`config.mk`:
```
export PLATFORM = ihp-sg13g2
export DESIGN_NAME = counter_reload_ctrl
export DESIGN_NICKNAME = d
export VERILOG_FILES = /design/src/rtl/counter_ctrl_pkg.sv /design/src/rtl/tick_prescaler.sv /design/src/rtl/counter_reload_ctrl.sv
export SDC_FILE = /design/constraint.sdc
export NUM_CORES = 1
export LEC_CHECK = 0
export ABC_AREA = 1
export ABC_CLOCK_PERIOD_IN_PS = 1750
export BUFFER_PORTS_ARGS = -buffer_cell sg13g2_buf_1
export CELL_PAD_IN_SITES_DETAIL_PLACEMENT = 1
export CELL_PAD_IN_SITES_GLOBAL_PLACEMENT = 2
export CORE_MARGIN = 20
export CORE_UTILIZATION = 34
export CTS_CLUSTER_DIAMETER = 30
export DETAILED_ROUTE_END_ITERATION = 7
export GPL_ROUTABILITY_DRIVEN = 1
export GPL_TIMING_DRIVEN = 1
export HOLD_SLACK_MARGIN = 0.03
export PLACE_DENSITY_LB_ADDON = 0.08
export SLEW_MARGIN = 10
export SYNTH_ARGS = -nofsm -noshare
export SYNTH_HDL_FRONTEND = slang
export SYNTH_HIERARCHICAL = 1
export SYNTH_SLANG_ARGS = --single-unit
```
`constraint.sdc`:
```
create_clock -name clk -period 1.75 [get_ports clk]
set_input_delay 0.175 -clock clk [delete_from_list [all_inputs] [get_ports clk]]
set_output_delay 0.175 -clock clk [all_outputs]
set_load 0.01 [all_outputs]
```
`src/rtl/counter_ctrl_pkg.sv`:
```
// Shared types and default widths for the counter reload sequencer.
package counter_ctrl_pkg;

  localparam int WIDTH_DEF    = 8;
  localparam int PRESC_W_DEF  = 8;
  localparam int PERIOD_W_DEF = 16;

  typedef enum logic [1:0] {
    IDLE = 2'd0,
    LOAD = 2'd1,
    RUN  = 2'd2
  } ctrl_state_t;

endpackage

```
`src/rtl/tick_prescaler.sv`:
```
// Free-running prescaler: counts 0..cmp_i, then wraps; term_o flags the last cycle.
module tick_prescaler #(
  parameter int PRESC_W = 8
) (
  input  logic               clk,
  input  logic               reset,
  input  logic               clr_i,
  input  logic [PRESC_W-1:0] cmp_i,
  output logic               term_o
);

  logic [PRESC_W-1:0] cnt_q;

  assign term_o = (cnt_q == cmp_i);

  // Hold at zero while cleared, wrap to zero on terminal, else advance.
  always_ff @(posedge clk) begin
    if (reset || clr_i) cnt_q <= '0;
    else if (term_o)    cnt_q <= '0;
    else                cnt_q <= cnt_q + PRESC_W'(1);
  end

endmodule

```
`src/rtl/counter_reload_ctrl.sv`:
```
// Sequencer driving a parallel-load up-counter through periodic or one-shot
// start..end sequences, with a prescaled advance rate and a tick per sequence.
module counter_reload_ctrl
  import counter_ctrl_pkg::*;
#(
  parameter int WIDTH    = WIDTH_DEF,
  parameter int PRESC_W  = PRESC_W_DEF,
  parameter int PERIOD_W = PERIOD_W_DEF
) (
  input  logic                clk,
  input  logic                reset,
  input  logic                cfg_valid,
  output logic                cfg_ready,
  input  logic [WIDTH-1:0]    cfg_start,
  input  logic [WIDTH-1:0]    cfg_end,
  input  logic [PRESC_W-1:0]  cfg_presc,
  input  logic                cfg_oneshot,
  input  logic                start,
  input  logic                stop,
  input  logic [WIDTH-1:0]    cnt_q,
  output logic [WIDTH-1:0]    cnt_data,
  output logic                cnt_load,
  output logic                cnt_enable,
  output logic                tick,
  output logic                done,
  output logic                busy,
  output logic [PERIOD_W-1:0] periods
);

  ctrl_state_t         state_q;
  logic [WIDTH-1:0]    start_q;
  logic [WIDTH-1:0]    end_q;
  logic [PRESC_W-1:0]  presc_q;
  logic                oneshot_q;
  logic [PERIOD_W-1:0] periods_q;

  logic presc_term;
  logic step;
  logic at_end;

  tick_prescaler #(.PRESC_W(PRESC_W)) u_presc (
    .clk    (clk),
    .reset  (reset),
    .clr_i  (state_q != RUN),
    .cmp_i  (presc_q),
    .term_o (presc_term)
  );

  // A prescaler terminal in RUN is an advance point unless stop overrides it.
  assign step       = (state_q == RUN) && presc_term && !stop;
  assign at_end     = (cnt_q == end_q);
  assign tick       = step && at_end;
  assign cnt_enable = step && !at_end;
  assign done       = tick && oneshot_q;
  assign cnt_load   = ((state_q == LOAD) && !stop) || (tick && !oneshot_q);
  assign cnt_data   = start_q;
  assign cfg_ready  = (state_q == IDLE);
  assign busy       = (state_q != IDLE);
  assign periods    = periods_q;

  // Shadow configuration, writable only while idle.
  always_ff @(posedge clk) begin
    if (reset) begin
      start_q   <= '0;
      end_q     <= '1;
      presc_q   <= '0;
      oneshot_q <= 1'b0;
    end else if (cfg_valid && cfg_ready) begin
      start_q   <= cfg_start;
      end_q     <= cfg_end;
      presc_q   <= cfg_presc;
      oneshot_q <= cfg_oneshot;
    end
  end

  // Sequencing FSM and saturating count of completed sequences.
  always_ff @(posedge clk) begin
    if (reset) begin
      state_q   <= IDLE;
      periods_q <= '0;
    end else begin
      case (state_q)
        IDLE: if (start) begin
          state_q   <= LOAD;
          periods_q <= '0;
        end
        LOAD: state_q <= stop ? IDLE : RUN;
        RUN: begin
          if (tick && (periods_q != '1)) periods_q <= periods_q + PERIOD_W'(1);
          if (stop || done) state_q <= IDLE;
        end
        default: state_q <= IDLE;
      endcase
    end
  end

endmodule

```
### After elaboration in Yosys (flattened, before gate mapping)

Index checks and enable logic that the tools add are counted.

* RAM bits: 0
* bits of input ports: 38
* output and inout bits: 30
* bits in latches: 0
* word-level logic and storage cells: 46
* flip-flop bits (word level): 51
* bits in read-only memories: 0
* memories kept: 0

* div/mod/pow operators: 0
* bitwise operators: 0
* muxes and demuxes: 7
* reductions and logical operators: 21
* magnitude comparators: 0
* shift operators: 0
* multipliers: 0
* add/sub/neg operators: 2
* eq/ne operators: 9

Operators by type and width (number)
* two-way mux 16 bit: 2
* one-hot mux 16 bit (2 select lines): 1
* adder 16 x 1 -> 16 bit, second input constant: 1
* equality test 8 bit: 2
* != test 16 bit, second input constant: 1
* logical AND 1 bit: 9
* adder 8 x 1 -> 8 bit, second input constant: 1
* two-way mux 2 bit: 3
* != test 2 x 1 -> 1 bit, second input constant: 3
* one-hot mux 2 bit (3 select lines): 1
* nonzero test 2 bit: 2
* logical NOT 1 bit: 3
* logical OR 1 bit: 3
* AND reduction 3 bit: 1
* equality test 2 x 1 -> 1 bit, second input constant: 1
* equality test 2 bit, second input constant: 1
* logical NOT 2 bit: 1
* != test 2 bit, second input constant: 1
* AND reduction 2 bit: 1
* OR reduction 2 bit: 1

### Logic depth before layout (Yosys ltp)

Gate-level depths: netlist of the first run.

* depth in word-level cells: 8
* depth in mapped cells: 14
* gate-level depth less buffers: 13

### Cells and area by module

The synthesis of the first run kept the hierarchy.

Modules (own cells, without submodules)
* counter_reload_ctrl: area an instance 4100.5 sq um, cells each 280, times used 1, seq. area each 2106.5 sq um
* tick_prescaler: area an instance 845.5 sq um, cells each 56, times used 1, seq. area each 391.9 sq um

### Worst setup path before layout of the first run

Ideal clock, no wire load.

* path kind: reg2reg
* from: register periods_q[1] (netlist: periods[1])
* to: register periods_q[10] (netlist: periods[10])
* setup time: 120 ps
* path buffers: 1
* slack: 64 ps
* stages on the path, launching flop included: 13
* data required time: 1630 ps
* period minus slack after synthesis: 1686 ps
* arrival: 1566 ps
* cells stage by stage: dfrbpq_1 nand2_2 nor3_2 nand4_1 nor3_2 nand4_1 nor3_2 nand3_1 nand2_2 nand2_2 buf_4 nand2_1 nor2b_2

* cells in the longest elaborated chain, start to end: 4
* elaborated cells between the ends (all ways): 7
* those cells by class: add/sub: 1; eq/ne: 2; mux: 2; reduce/logical: 2

Ends and longest elaborated chain
* start, declared: RTL line counter_reload_ctrl.sv:35 `logic [PERIOD_W-1:0] periods_q;`
* start signal, assigned: RTL line counter_reload_ctrl.sv:89 `if (tick && (periods_q != '1)) periods_q <= periods_q + PERIOD_W'(1);`
* parallel branches: the longest is 4 deep, another holds adder 16 x 1 -> 16 bit

Parallel ways; which one is timed is not known. The select of a mux whose other input is x is not followed.
A chain may end at the register's enable or synchronous reset.

### Worst setup path in the final report of the first run

* from: register periods_q[0] (netlist: periods[0])
* to: register periods_q[0] (netlist: periods[0])

Same word-level chain as after synthesis.

==> impl_metrics.csv, run 1 <==
group,metric,value,unit
routing,ant_nets,0,
floorplanning,die-area,25800,sq um
worst_setup_path,cp_slowest_stage_delay,210,ps
sta,worstMarginPinSlew,204,ps
floorplanning,initial_core_util,35.2,%
job,cap_violations,0,
placement,placed_area,5900,sq um
sta,slew_violations,0,
finish,diodes,0,
logic_synthesis,yosysWarnings,4,
finish,final_cell_mix,"104 x buf_1, 58 x inv_1, 51 x tiehi",
worst_setup_path,cp_top_family,"simple AND/OR/NAND/NOR gates",
routing,drt_wl_total,10000,um
logic_synthesis,synth_largest_area_cell,"dfrbpq_1",
worst_setup_path,worstSetupPathType,"reg2reg",
finish,drive_above_1_share,13.5,%
sta,hold_violations,0,
sta,period_share,98.6,%
global_route,grt_pass1_vias,2598,
logic_synthesis,synth-seq-area-share,50.5,%
floorplanning,io_pins,68,
sta,fmax,580,MHz
worst_setup_path,crit_top_cell,"nand2_2",
global_route,track_usage,5.35,%
floorplanning,core_area,14100,sq um
placement,hpwl,7880,um
worst_setup_path,path_depth,13,
worst_setup_path,rr_worst_depth,13,
sta,whs,132,ps
floorplanning,n_tap_cell,0,
worst_setup_path,cp_num_buf_inv,1,
global_route,grt_max_degree,9,
logic_synthesis,syn_avg_cell_area,14.7,sq um
sta,period_needed,1720,ps
sta,drv_fanout,0,
worst_setup_path,cp.arrival,1850,ps
logic_synthesis,ys_ff_latch,51,
sta,relSlewSlack,91.9,%
clock_network,htree_num_levels,3,
placement,portBuffers,67,
pwr,power.density,379,nW/um^2
floorplanning,fp.dieW,161,um
worst_setup_path,cp-start-kind,"register",
clock_network,clk_pin_slew,60,ps
sta,grt_setup_unrepaired,"yes",
worst_setup_path,critPathMaxFanout,8,
global_route,grt_pass1_wl,15900,um
clock_network,insertion_delay,250,ps
routing,viasPerCell,4.86,
routing,vias,2419,
clock_network,clock_sinks,51,
logic_synthesis,synth_area,4950,sq um
worst_setup_path,required,1880,ps
finish,final_common_cell,"buf_1",
floorplanning,die_y,161,um
sta,setup_viol,0,
finish,layout.nets,533,
worst_setup_path,critPathSlowestCell,"dfrbpq_2",
pwr,p_leak,455,nW
global_route,grt-ovfl-total,0,
logic_synthesis,synthDistinctLibCells,25,
routing,drt_iter0_drc,57,
clock_network,numCtsBuffers,9,
finish,num-fill-cells,1083,
placement,gp_congestion,0.537,
routing,drc,0,
global_route,antenna_found_initial,0,
run_status,status,"finished clean",
worst_setup_path,worst-r2r-setup-slack,30,ps
finish,finalInstanceArea,6280,sq um
worst_setup_path,critical_path.endpoint_type,"register",
placement,place_ws,18.9,ps
sta,fin_worst_skew,10.4,ps
hold_path,worstHoldPathType,"in2reg",
floorplanning,rows,31,
routing,detail_route.first_pass.iterations,4,
hold_path,hold_depth,3,
clock_network,cts_tree,"done",
logic_synthesis,synth.area.top_cells,"dfrbpq_1 51%, a21oi_1 6.4%, inv_1 5.8%, nand2_1 5.4%, o21ai_1 5.3%",
routing,wl_per_cell,20.2,um
logic_synthesis,yosysTopAreaCellShare,50.5,%
pwr,peakVddDrop,5290,uV
clock_network,cts_hold_buf,0,
worst_setup_path,crit_path_cell_trace,"nand2_2, nor3_2, nand4_1, nor3_2, nand4_1, nor3_2, nand3_1, nand2_2, nand2_2, buf_8, nand2_2, nand2_1, nor2_1",
clock_network,cts_buffer_depth,2,
finish,area.growth.synth_to_final,27.0,%
sta,setup_ws,25.3,ps
logic_synthesis,netlist_instances,336,
clock_network,root_buffer,"buf_4",
kinds of logic after synthesis:
| logic type | count (synthesis) | synth area share, % |
|---|---|---|
| other cells | 2 | 0.293 |
| compound gates | 64 | 11.7 |
| simple gates | 137 | 24.4 |
| buf+inv | 64 | 7.74 |
| flops | 51 | 50.5 |
| xor+xnor | 18 | 5.28 |
timing repair:
item,in CTS,in global routing
endpoints found under the setup margin,4,16
setup buffers,1,17
gates resized for setup,8,24
pin swaps,0,13
area by class of cell:
class	count	area, sq um	area share, %
Clock buffer	9	131	2.08
Clock inverter	5	27.2	0.433
Inverter	53	288	4.59
Multi-Input combinational cell	219	2110	33.6
Sequential cell	51	2520	40.1
Tie cell	51	370	5.89
Timing Repair Buffer	110	838	13.3
power breakdown:
part	switching, mW	internal, mW	total, mW
combinational	0.145	0.0997	0.245
sequential	0.0284	1.64	1.66
clock	0.273	0.199	0.472
worst paths after layout:
check,from,to
setup reg to reg,periods[0],periods[0]
hold reg to reg,cnt_data[3],cnt_data[3]
hold / removal,cfg_oneshot,oneshot_q
setup / recovery,periods[0],periods[0]
stage by stage:
stage	std cells	utilization [%]	power [mW]	TNS, ps
2_1_floorplan	385	-	1.82	0
6_report	498	44.7	2.38	0
4_1_cts	482	43.3	2.39	0
3_5_place_dp	467	41.9	1.91	0
5_1_grt	498	44.7	2.49	-1870
3_3_place_gp	467	41.9	1.91	0
synth_stat cells (all sizes together):
cell    instances
nor2b           3
xnor2          11
buf            11
nor2           42
o21ai          29
tiehi           2
inv            53
and2            2
nand2b          5
a21oi          35
nand2          48
nand4           4
nand3          16
dfrbpq         51
xor2            7
or2             1
nor3           14
nand3b          1
or3             1
per-layer routing:
layer	part of all wire [%]	global-route usage (%)	vias to the layer above	routed length, um
Metal3	46	8.92	4	4620
Metal1	-	-	1376	-
Metal5	0	0	-	0
Metal2	54	12.9	1039	5410
Metal4	0.24	0	0	24
sequential cells by signal, summed over array words and instances (netlist names):
register	flops
oneshot_q	1
end_q	8
presc_q	8
u_presc/cnt_q	8
cnt_data	8
state_q	2
periods	16
worst reg2reg max path: stages, from the launching register on:
cell      delay [ps]
dfrbpq_2         210
nand2_2           80
nor3_2           110
nand4_1          160
nor3_2           160
nand4_1          170
nor3_2           130
nand3_1          110
nand2_2           50
nand2_2          130
buf_8            130
nand2_2           30
nand2_1           50
nor2_1            80
Note: power is estimated with default switching activity, not from simulation.
==> inputs of run 2 (changes only) <==
--- a/config.mk
+++ b/config.mk
@@ -17,8 +17,8 @@
 export GPL_ROUTABILITY_DRIVEN = 1
 export GPL_TIMING_DRIVEN = 1
 export HOLD_SLACK_MARGIN = 0.03
-export PLACE_DENSITY_LB_ADDON = 0.08
-export SLEW_MARGIN = 10
+export PLACE_DENSITY = 0.93
+export SLEW_MARGIN = 5
 export SYNTH_ARGS = -nofsm -noshare
 export SYNTH_HDL_FRONTEND = slang
 export SYNTH_HIERARCHICAL = 1
==> impl_metrics.csv, run 2 (synthesis results as in run 1) <==
group,metric,value,unit
run_status,status,"finished clean",
pwr,power.density,378,nW/um^2
global_route,antenna_found_initial,0,
floorplanning,core_area,14100,sq um
pwr,finalPower,2.38,mW
sta,period_share,100,%
floorplanning,die_y,161,um
clock_network,htree_num_levels,3,
global_route,grt_pass1_wl,15600,um
sta,hold_violations,0,
routing,drt_wl_total,10300,um
placement,hpwl,8180,um
finish,final_common_cell,"buf_1",
routing,drt_iter0_drc,119,
sta,fin_setup_tns,0,ps
clock_network,cts_buffer_depth,2,
global_route,grt_pass1_vias,2539,
clock_network,clock_sinks,51,
worst_setup_path,required,1880,ps
floorplanning,initial_core_util,35.2,%
worst_setup_path,worstSetupPathType,"reg2reg",
global_route,grt_max_degree,9,
global_route,grt-ovfl-total,0,
routing,detail_route.first_pass.iterations,4,
worst_setup_path,cp-start-kind,"register",
finish,num-fill-cells,1073,
finish,final_cell_mix,"101 x buf_1, 58 x inv_1, 51 x tiehi",
routing,wl_metal2,5900,um
routing,ant_nets,0,
worst_setup_path,critical_path.endpoint_type,"register",
routing,wl_metal3,4350,um
sta,slew_violations,0,
routing,routed-wl-metal4,80,um
clock_network,root_buffer,"buf_4",
worst_setup_path,critPathMaxFanout,8,
sta,worstMarginPinSlew,207,ps
finish,diodes,0,
sta,grt_setup_unrepaired,"yes",
finish,largest_register_ffs,16,
clock_network,numCtsBuffers,9,
clock_network,cts_tree,"done",
finish,fin_util,44.7,%
hold_path,worstHoldPathType,"in2reg",
pwr,p_leak,454,nW
worst_setup_path,cp.arrival,1880,ps
sta,whs,140,ps
sta,relSlewSlack,91.8,%
pwr,peakVddDrop,3760,uV
floorplanning,io_pins,68,
routing,wl_per_cell,20.8,um
job,cap_violations,0,
finish,area.growth.synth_to_final,27.2,%
finish,layout.nets,532,
finish,drive_above_1_share,12.7,%
floorplanning,n_tap_cell,0,
routing,vias,2396,
placement,portBuffers,67,
routing,drc,0,
floorplanning,die-area,25800,sq um
clock_network,clk_pin_slew,60,ps
sta,setup_viol,0,
floorplanning,fp.dieW,161,um
sta,period_needed,1750,ps
sta,fin_worst_skew,8.53,ps
routing,viasPerCell,4.82,
sta,fmax,572,MHz
floorplanning,rows,31,
placement,gp_congestion,0.565,
sta,drv_fanout,0,
global_route,track_usage,5.26,%
clock_network,insertion_delay,240,ps
==> run 2: cell types whose count changed in the layout (fill, tap and decap cells not counted), moves of 2 or more <==
cell / previous run / this run
buf_4: 9 / 11
dfrbpq_2: 10 / 5
dfrbpq_1: 41 / 46
buf_1: 104 / 101
==> run 2: worst paths after layout <==
| path | cells after the start | from | end | slack [ps] |
|---|---|---|---|---|
| max | 14 | periods[0] | periods[0] | 0.7 |
| min | 3 | cfg_oneshot | oneshot_q | 140 |
| max reg2reg | 14 | periods[0] | periods[0] | 0.7 |
| min reg2reg | 1 | u_presc/cnt_q[0] | u_presc/cnt_q[0] | 290 |
==> run 2: metal layers <==
layer	GRT usage [%]	vias up	share of wire, %
Metal5	0	-	0
Metal4	0	0	0.77
Metal3	8.33	20	42
Metal2	13.3	1007	57
Metal1	-	1369	-
==> run 2: final cells by class <==
class / count / area [sq um] / share of cell area (%)
Clock inverter: 5 / 27.2 / 0.433
Tie cell: 51 / 370 / 5.88
Multi-Input combinational cell: 219 / 2110 / 33.5
Inverter: 53 / 288 / 4.59
Timing Repair Buffer: 109 / 860 / 13.7
Sequential cell: 51 / 2510 / 39.9
Clock buffer: 9 / 131 / 2.08
==> run 2: power by group <==
group / internal (mW) / total [mW] / switching [mW]
Clock: 0.199 / 0.467 / 0.268
Combinational: 0.100 / 0.247 / 0.146
Sequential: 1.63 / 1.66 / 0.0288
Total: 1.93 / 2.38 / 0.443
==> run 2: what timing repair did <==
item / in CTS / in global routing
pin swaps: 0 / 8
endpoints found under the setup margin: 5 / 18
setup buffers: 0 / 16
hold buffers: 0 / 0
gates resized for setup: 2 / 27
==> run 2: stage by stage <==
step	instance area [sq um]	setup slack, ps	cells
finish	6290	0.701	497
global route	6290	-209	497
CTS	6050	11.3	481
detailed placement	5890	9.52	467
global placement	5890	121	467
floorplan	5300	64.2	385
==> run 2: critical path, cell delays in order, from the launching register on <==
cell and delay, ps:
dfrbpq_2 200, nand2_2 80, nor3_2 140, nand4_1 210, nor3_2 140, nand4_1 150
nor3_2 110, nand3_1 100, nand2_2 60, nand2_2 130, buf_4 120, buf_8 70
nand2_2 30, nand2_2 50, nor2_2 50
==> inputs of run 3 (changes only) <==
--- a/config.mk
+++ b/config.mk
@@ -21,5 +21,4 @@
 export SLEW_MARGIN = 5
 export SYNTH_ARGS = -nofsm -noshare
 export SYNTH_HDL_FRONTEND = slang
-export SYNTH_HIERARCHICAL = 1
 export SYNTH_SLANG_ARGS = --single-unit
==> impl_metrics.csv, run 3 <==
group,metric,value,unit
finish,num-fill-cells,1020,
floorplanning,rows,30,
clock_network,clk_pin_slew,60,ps
pwr,seq_power_share,71.1,%
worst_setup_path,cp.arrival,2020,ps
global_route,grt-ovfl-total,0,
worst_setup_path,critical_path.endpoint_type,"register",
worst_setup_path,crit_path_cell_trace,"nand2_2, nor3_2, buf_1, buf_1, buf_1, buf_1, buf_1, buf_1, buf_1, buf_1, buf_1, buf_1, buf_1, buf_1, buf_1, nand2_1, nand2b_1, nand3_1, nand2b_1, a21oi_1",
clock_network,numCtsBuffers,9,
routing,wl_per_cell,22.3,um
routing,drt_iter0_drc,81,
job,cap_violations,0,
worst_setup_path,worst-r2r-setup-slack,-180,ps
clock_network,cts_buffer_depth,2,
pwr,clkPwrFrac,20.5,%
hold_path,hold_depth,3,
hold_path,holdCritStartpoint,"cfg_end[5]",
sta,period_share,110,%
finish,largest_register_ffs,16,
routing,ant_nets,0,
routing,vias,2531,
logic_synthesis,synth-seq-area-share,51.2,%
worst_setup_path,r2r-start,"periods[0]",
worst_setup_path,cp_slowest_stage_delay,200,ps
logic_synthesis,ys_top_cells_by_count,"51 x dfrbpq_1, 51 x inv_1, 42 x a21oi_1, 35 x nand3_1, 28 x o21ai_1",
pwr,p_leak,421,nW
finish,multi_input_area,2040,sq um
pwr,power.density,361,nW/um^2
clock_network,cts_hold_buf,0,
hold_path,min_to,"end_q[5]",
logic_synthesis,yosysTopAreaCellShare,51.2,%
logic_synthesis,synthDistinctLibCells,24,
run_status,status,"finished with violations",
global_route,grt_pass1_vias,2700,
worst_setup_path,required,1850,ps
floorplanning,die_y,160,um
hold_path,worstHoldPathType,"in2reg",
placement,hpwl,8410,um
clock_network,root_buffer,"buf_4",
logic_synthesis,netlist_instances,324,
sta,fin_worst_skew,9.28,ps
pwr,p_sw_share,17.8,%
worst_setup_path,rr_endpoint,"periods[5]",
floorplanning,die-area,25500,sq um
worst_setup_path,rr_worst_depth,20,
placement,placed_area,5810,sq um
floorplanning,n_tap_cell,0,
worst_setup_path,critPathSlowestCell,"dfrbpq_2",
routing,drt_wl_total,11100,um
clock_network,htree_num_levels,3,
logic_synthesis,syn_avg_cell_area,15.1,sq um
sta,worstMarginPinSlew,322,ps
sta,grt_setup_unrepaired,"yes",
pwr,peakVddDrop,3960,uV
finish,finalInstanceArea,6360,sq um
logic_synthesis,ys.flop_type,"dfrbpq_1",
pwr,switching_power,0.409,mW
clock_network,clock_sinks,51,
placement,dp_cells,454,
worst_setup_path,critPathMaxFanout,4,
logic_synthesis,synth.area.top_cells,"dfrbpq_1 51%, a21oi_1 7.8%, nand3_1 6.5%, inv_1 5.7%, o21ai_1 5.2%",
finish,final_cell_mix,"115 x buf_1, 54 x inv_1, 51 x tiehi",
finish,drive_above_1_share,11.3,%
floorplanning,core_area,13600,sq um
sta,whs,143,ps
sta,setup_viol,15,
global_route,grt_pass1_wl,16700,um
finish,final_common_cell,"buf_1",
finish,diodes,0,
finish,fin_util,46.9,%
worst_setup_path,worstSetupPathType,"reg2reg",
worst_setup_path,crit_top_cell,"buf_1",
logic_synthesis,ys_ff_latch,51,
routing,drc,0,
routing,detail_route.first_pass.iterations,4,
floorplanning,io_pins,68,
finish,layout.nets,532,
routing,viasPerCell,5.09,
sta,setup_ws,-175,ps
clock_network,cts_tree,"done",
sta,relSlewSlack,87.1,%
global_route,antenna_found_initial,0,
sta,slew_violations,0,
worst_setup_path,cp-start-kind,"register",
placement,gp_congestion,0.545,
finish,area.growth.synth_to_final,30.3,%
sta,drv_fanout,0,
finish,stdcell_count,497,
finish,final-seq-area,2510,sq um
logic_synthesis,yosysWarnings,1,
clock_network,insertion_delay,240,ps
sta,hold_violations,0,
global_route,track_usage,5.70,%
sta,fmax,519,MHz
floorplanning,fp.dieW,160,um
global_route,grt_max_degree,9,
run_status,violations,"setup timing",
placement,portBuffers,67,
logic_synthesis,synth_area,4880,sq um
pwr,p_int,1.89,mW
floorplanning,initial_core_util,36.0,%
pwr,p_comb_share,8.4,%
sta,period_needed,1930,ps
logic_synthesis,synth_largest_area_cell,"dfrbpq_1",
[run 3: worst max path at each step]
| stage | startpoint | to | slack [ps] |
|---|---|---|---|
| 2_1_floorplan | periods[0] | periods[15] | 60 |
| 3_3_place_gp | periods[1] | periods[13] | 130 |
| 3_5_place_dp | periods[1] | periods[4] | 40 |
| 4_1_cts | periods[1] | periods[4] | 20 |
| 5_1_grt | periods[1] | periods[5] | -310 |
| 6_report | periods[0] | periods[5] | -180 |
[run 3: logic make-up after synthesis]
group	synth area share (%)
compound gates	13.3
simple gates	22.3
other cells	0.149
xor+xnor	4.76
buf+inv	8.29
flops	51.2
[run 3: stage by stage]
| step | worst slack, ps | setup TNS (ps) | power (mW) |
|---|---|---|---|
| final | -175 | -330 | 2.30 |
| after global routing | -307 | -3390 | 2.38 |
| after CTS | 24.0 | 0 | 2.30 |
| after detailed placement | 36.6 | 0 | 1.83 |
| after global placement | 128 | 0 | 1.82 |
| after floorplan | 58.9 | 0 | 1.76 |
[run 3: layer usage]
layer | track usage (%) | vias up | routed length [um]
Metal4 | 0.123 | 3 | 243
Metal3 | 9.06 | 40 | 4710
Metal5 | 0 | - | 18
Metal1 | - | 1388 | -
Metal2 | 14.2 | 1100 | 6110
[run 3: final cells by class]
class / instances / area share (%)
clock buffer: 9 / 2.05
sequential: 51 / 39.4
multi-input combinational: 206 / 32.1
inverter: 51 / 4.42
tie: 51 / 5.82
clock inverter: 5 / 0.428
timing repair buffer: 124 / 15.8
[run 3: repair_timing]
item,4_1_cts,5_1_grt
setup endpoints to repair,2,18
endpoints found under the hold margin,0,0
pin swaps,1,9
setup buffers,1,28
gates resized for setup,3,33
[run 3: power groups by stage]
| stage | Clock, mW | Sequential (mW) | Combinational, mW |
|---|---|---|---|
| floorplan | 0 | 1.65 | 0.106 |
| global placement | 0 | 1.65 | 0.169 |
| detailed placement | 0 | 1.66 | 0.174 |
| CTS | 0.487 | 1.63 | 0.177 |
| global route | 0.531 | 1.64 | 0.218 |
| finish | 0.471 | 1.63 | 0.193 |
[run 3: critical path: cells and delay by family, from the launching register on]
kind,cells,cell delay [ps]
compound gates,1,110
buf+inv,13,930
flops,1,200
simple gates,6,530
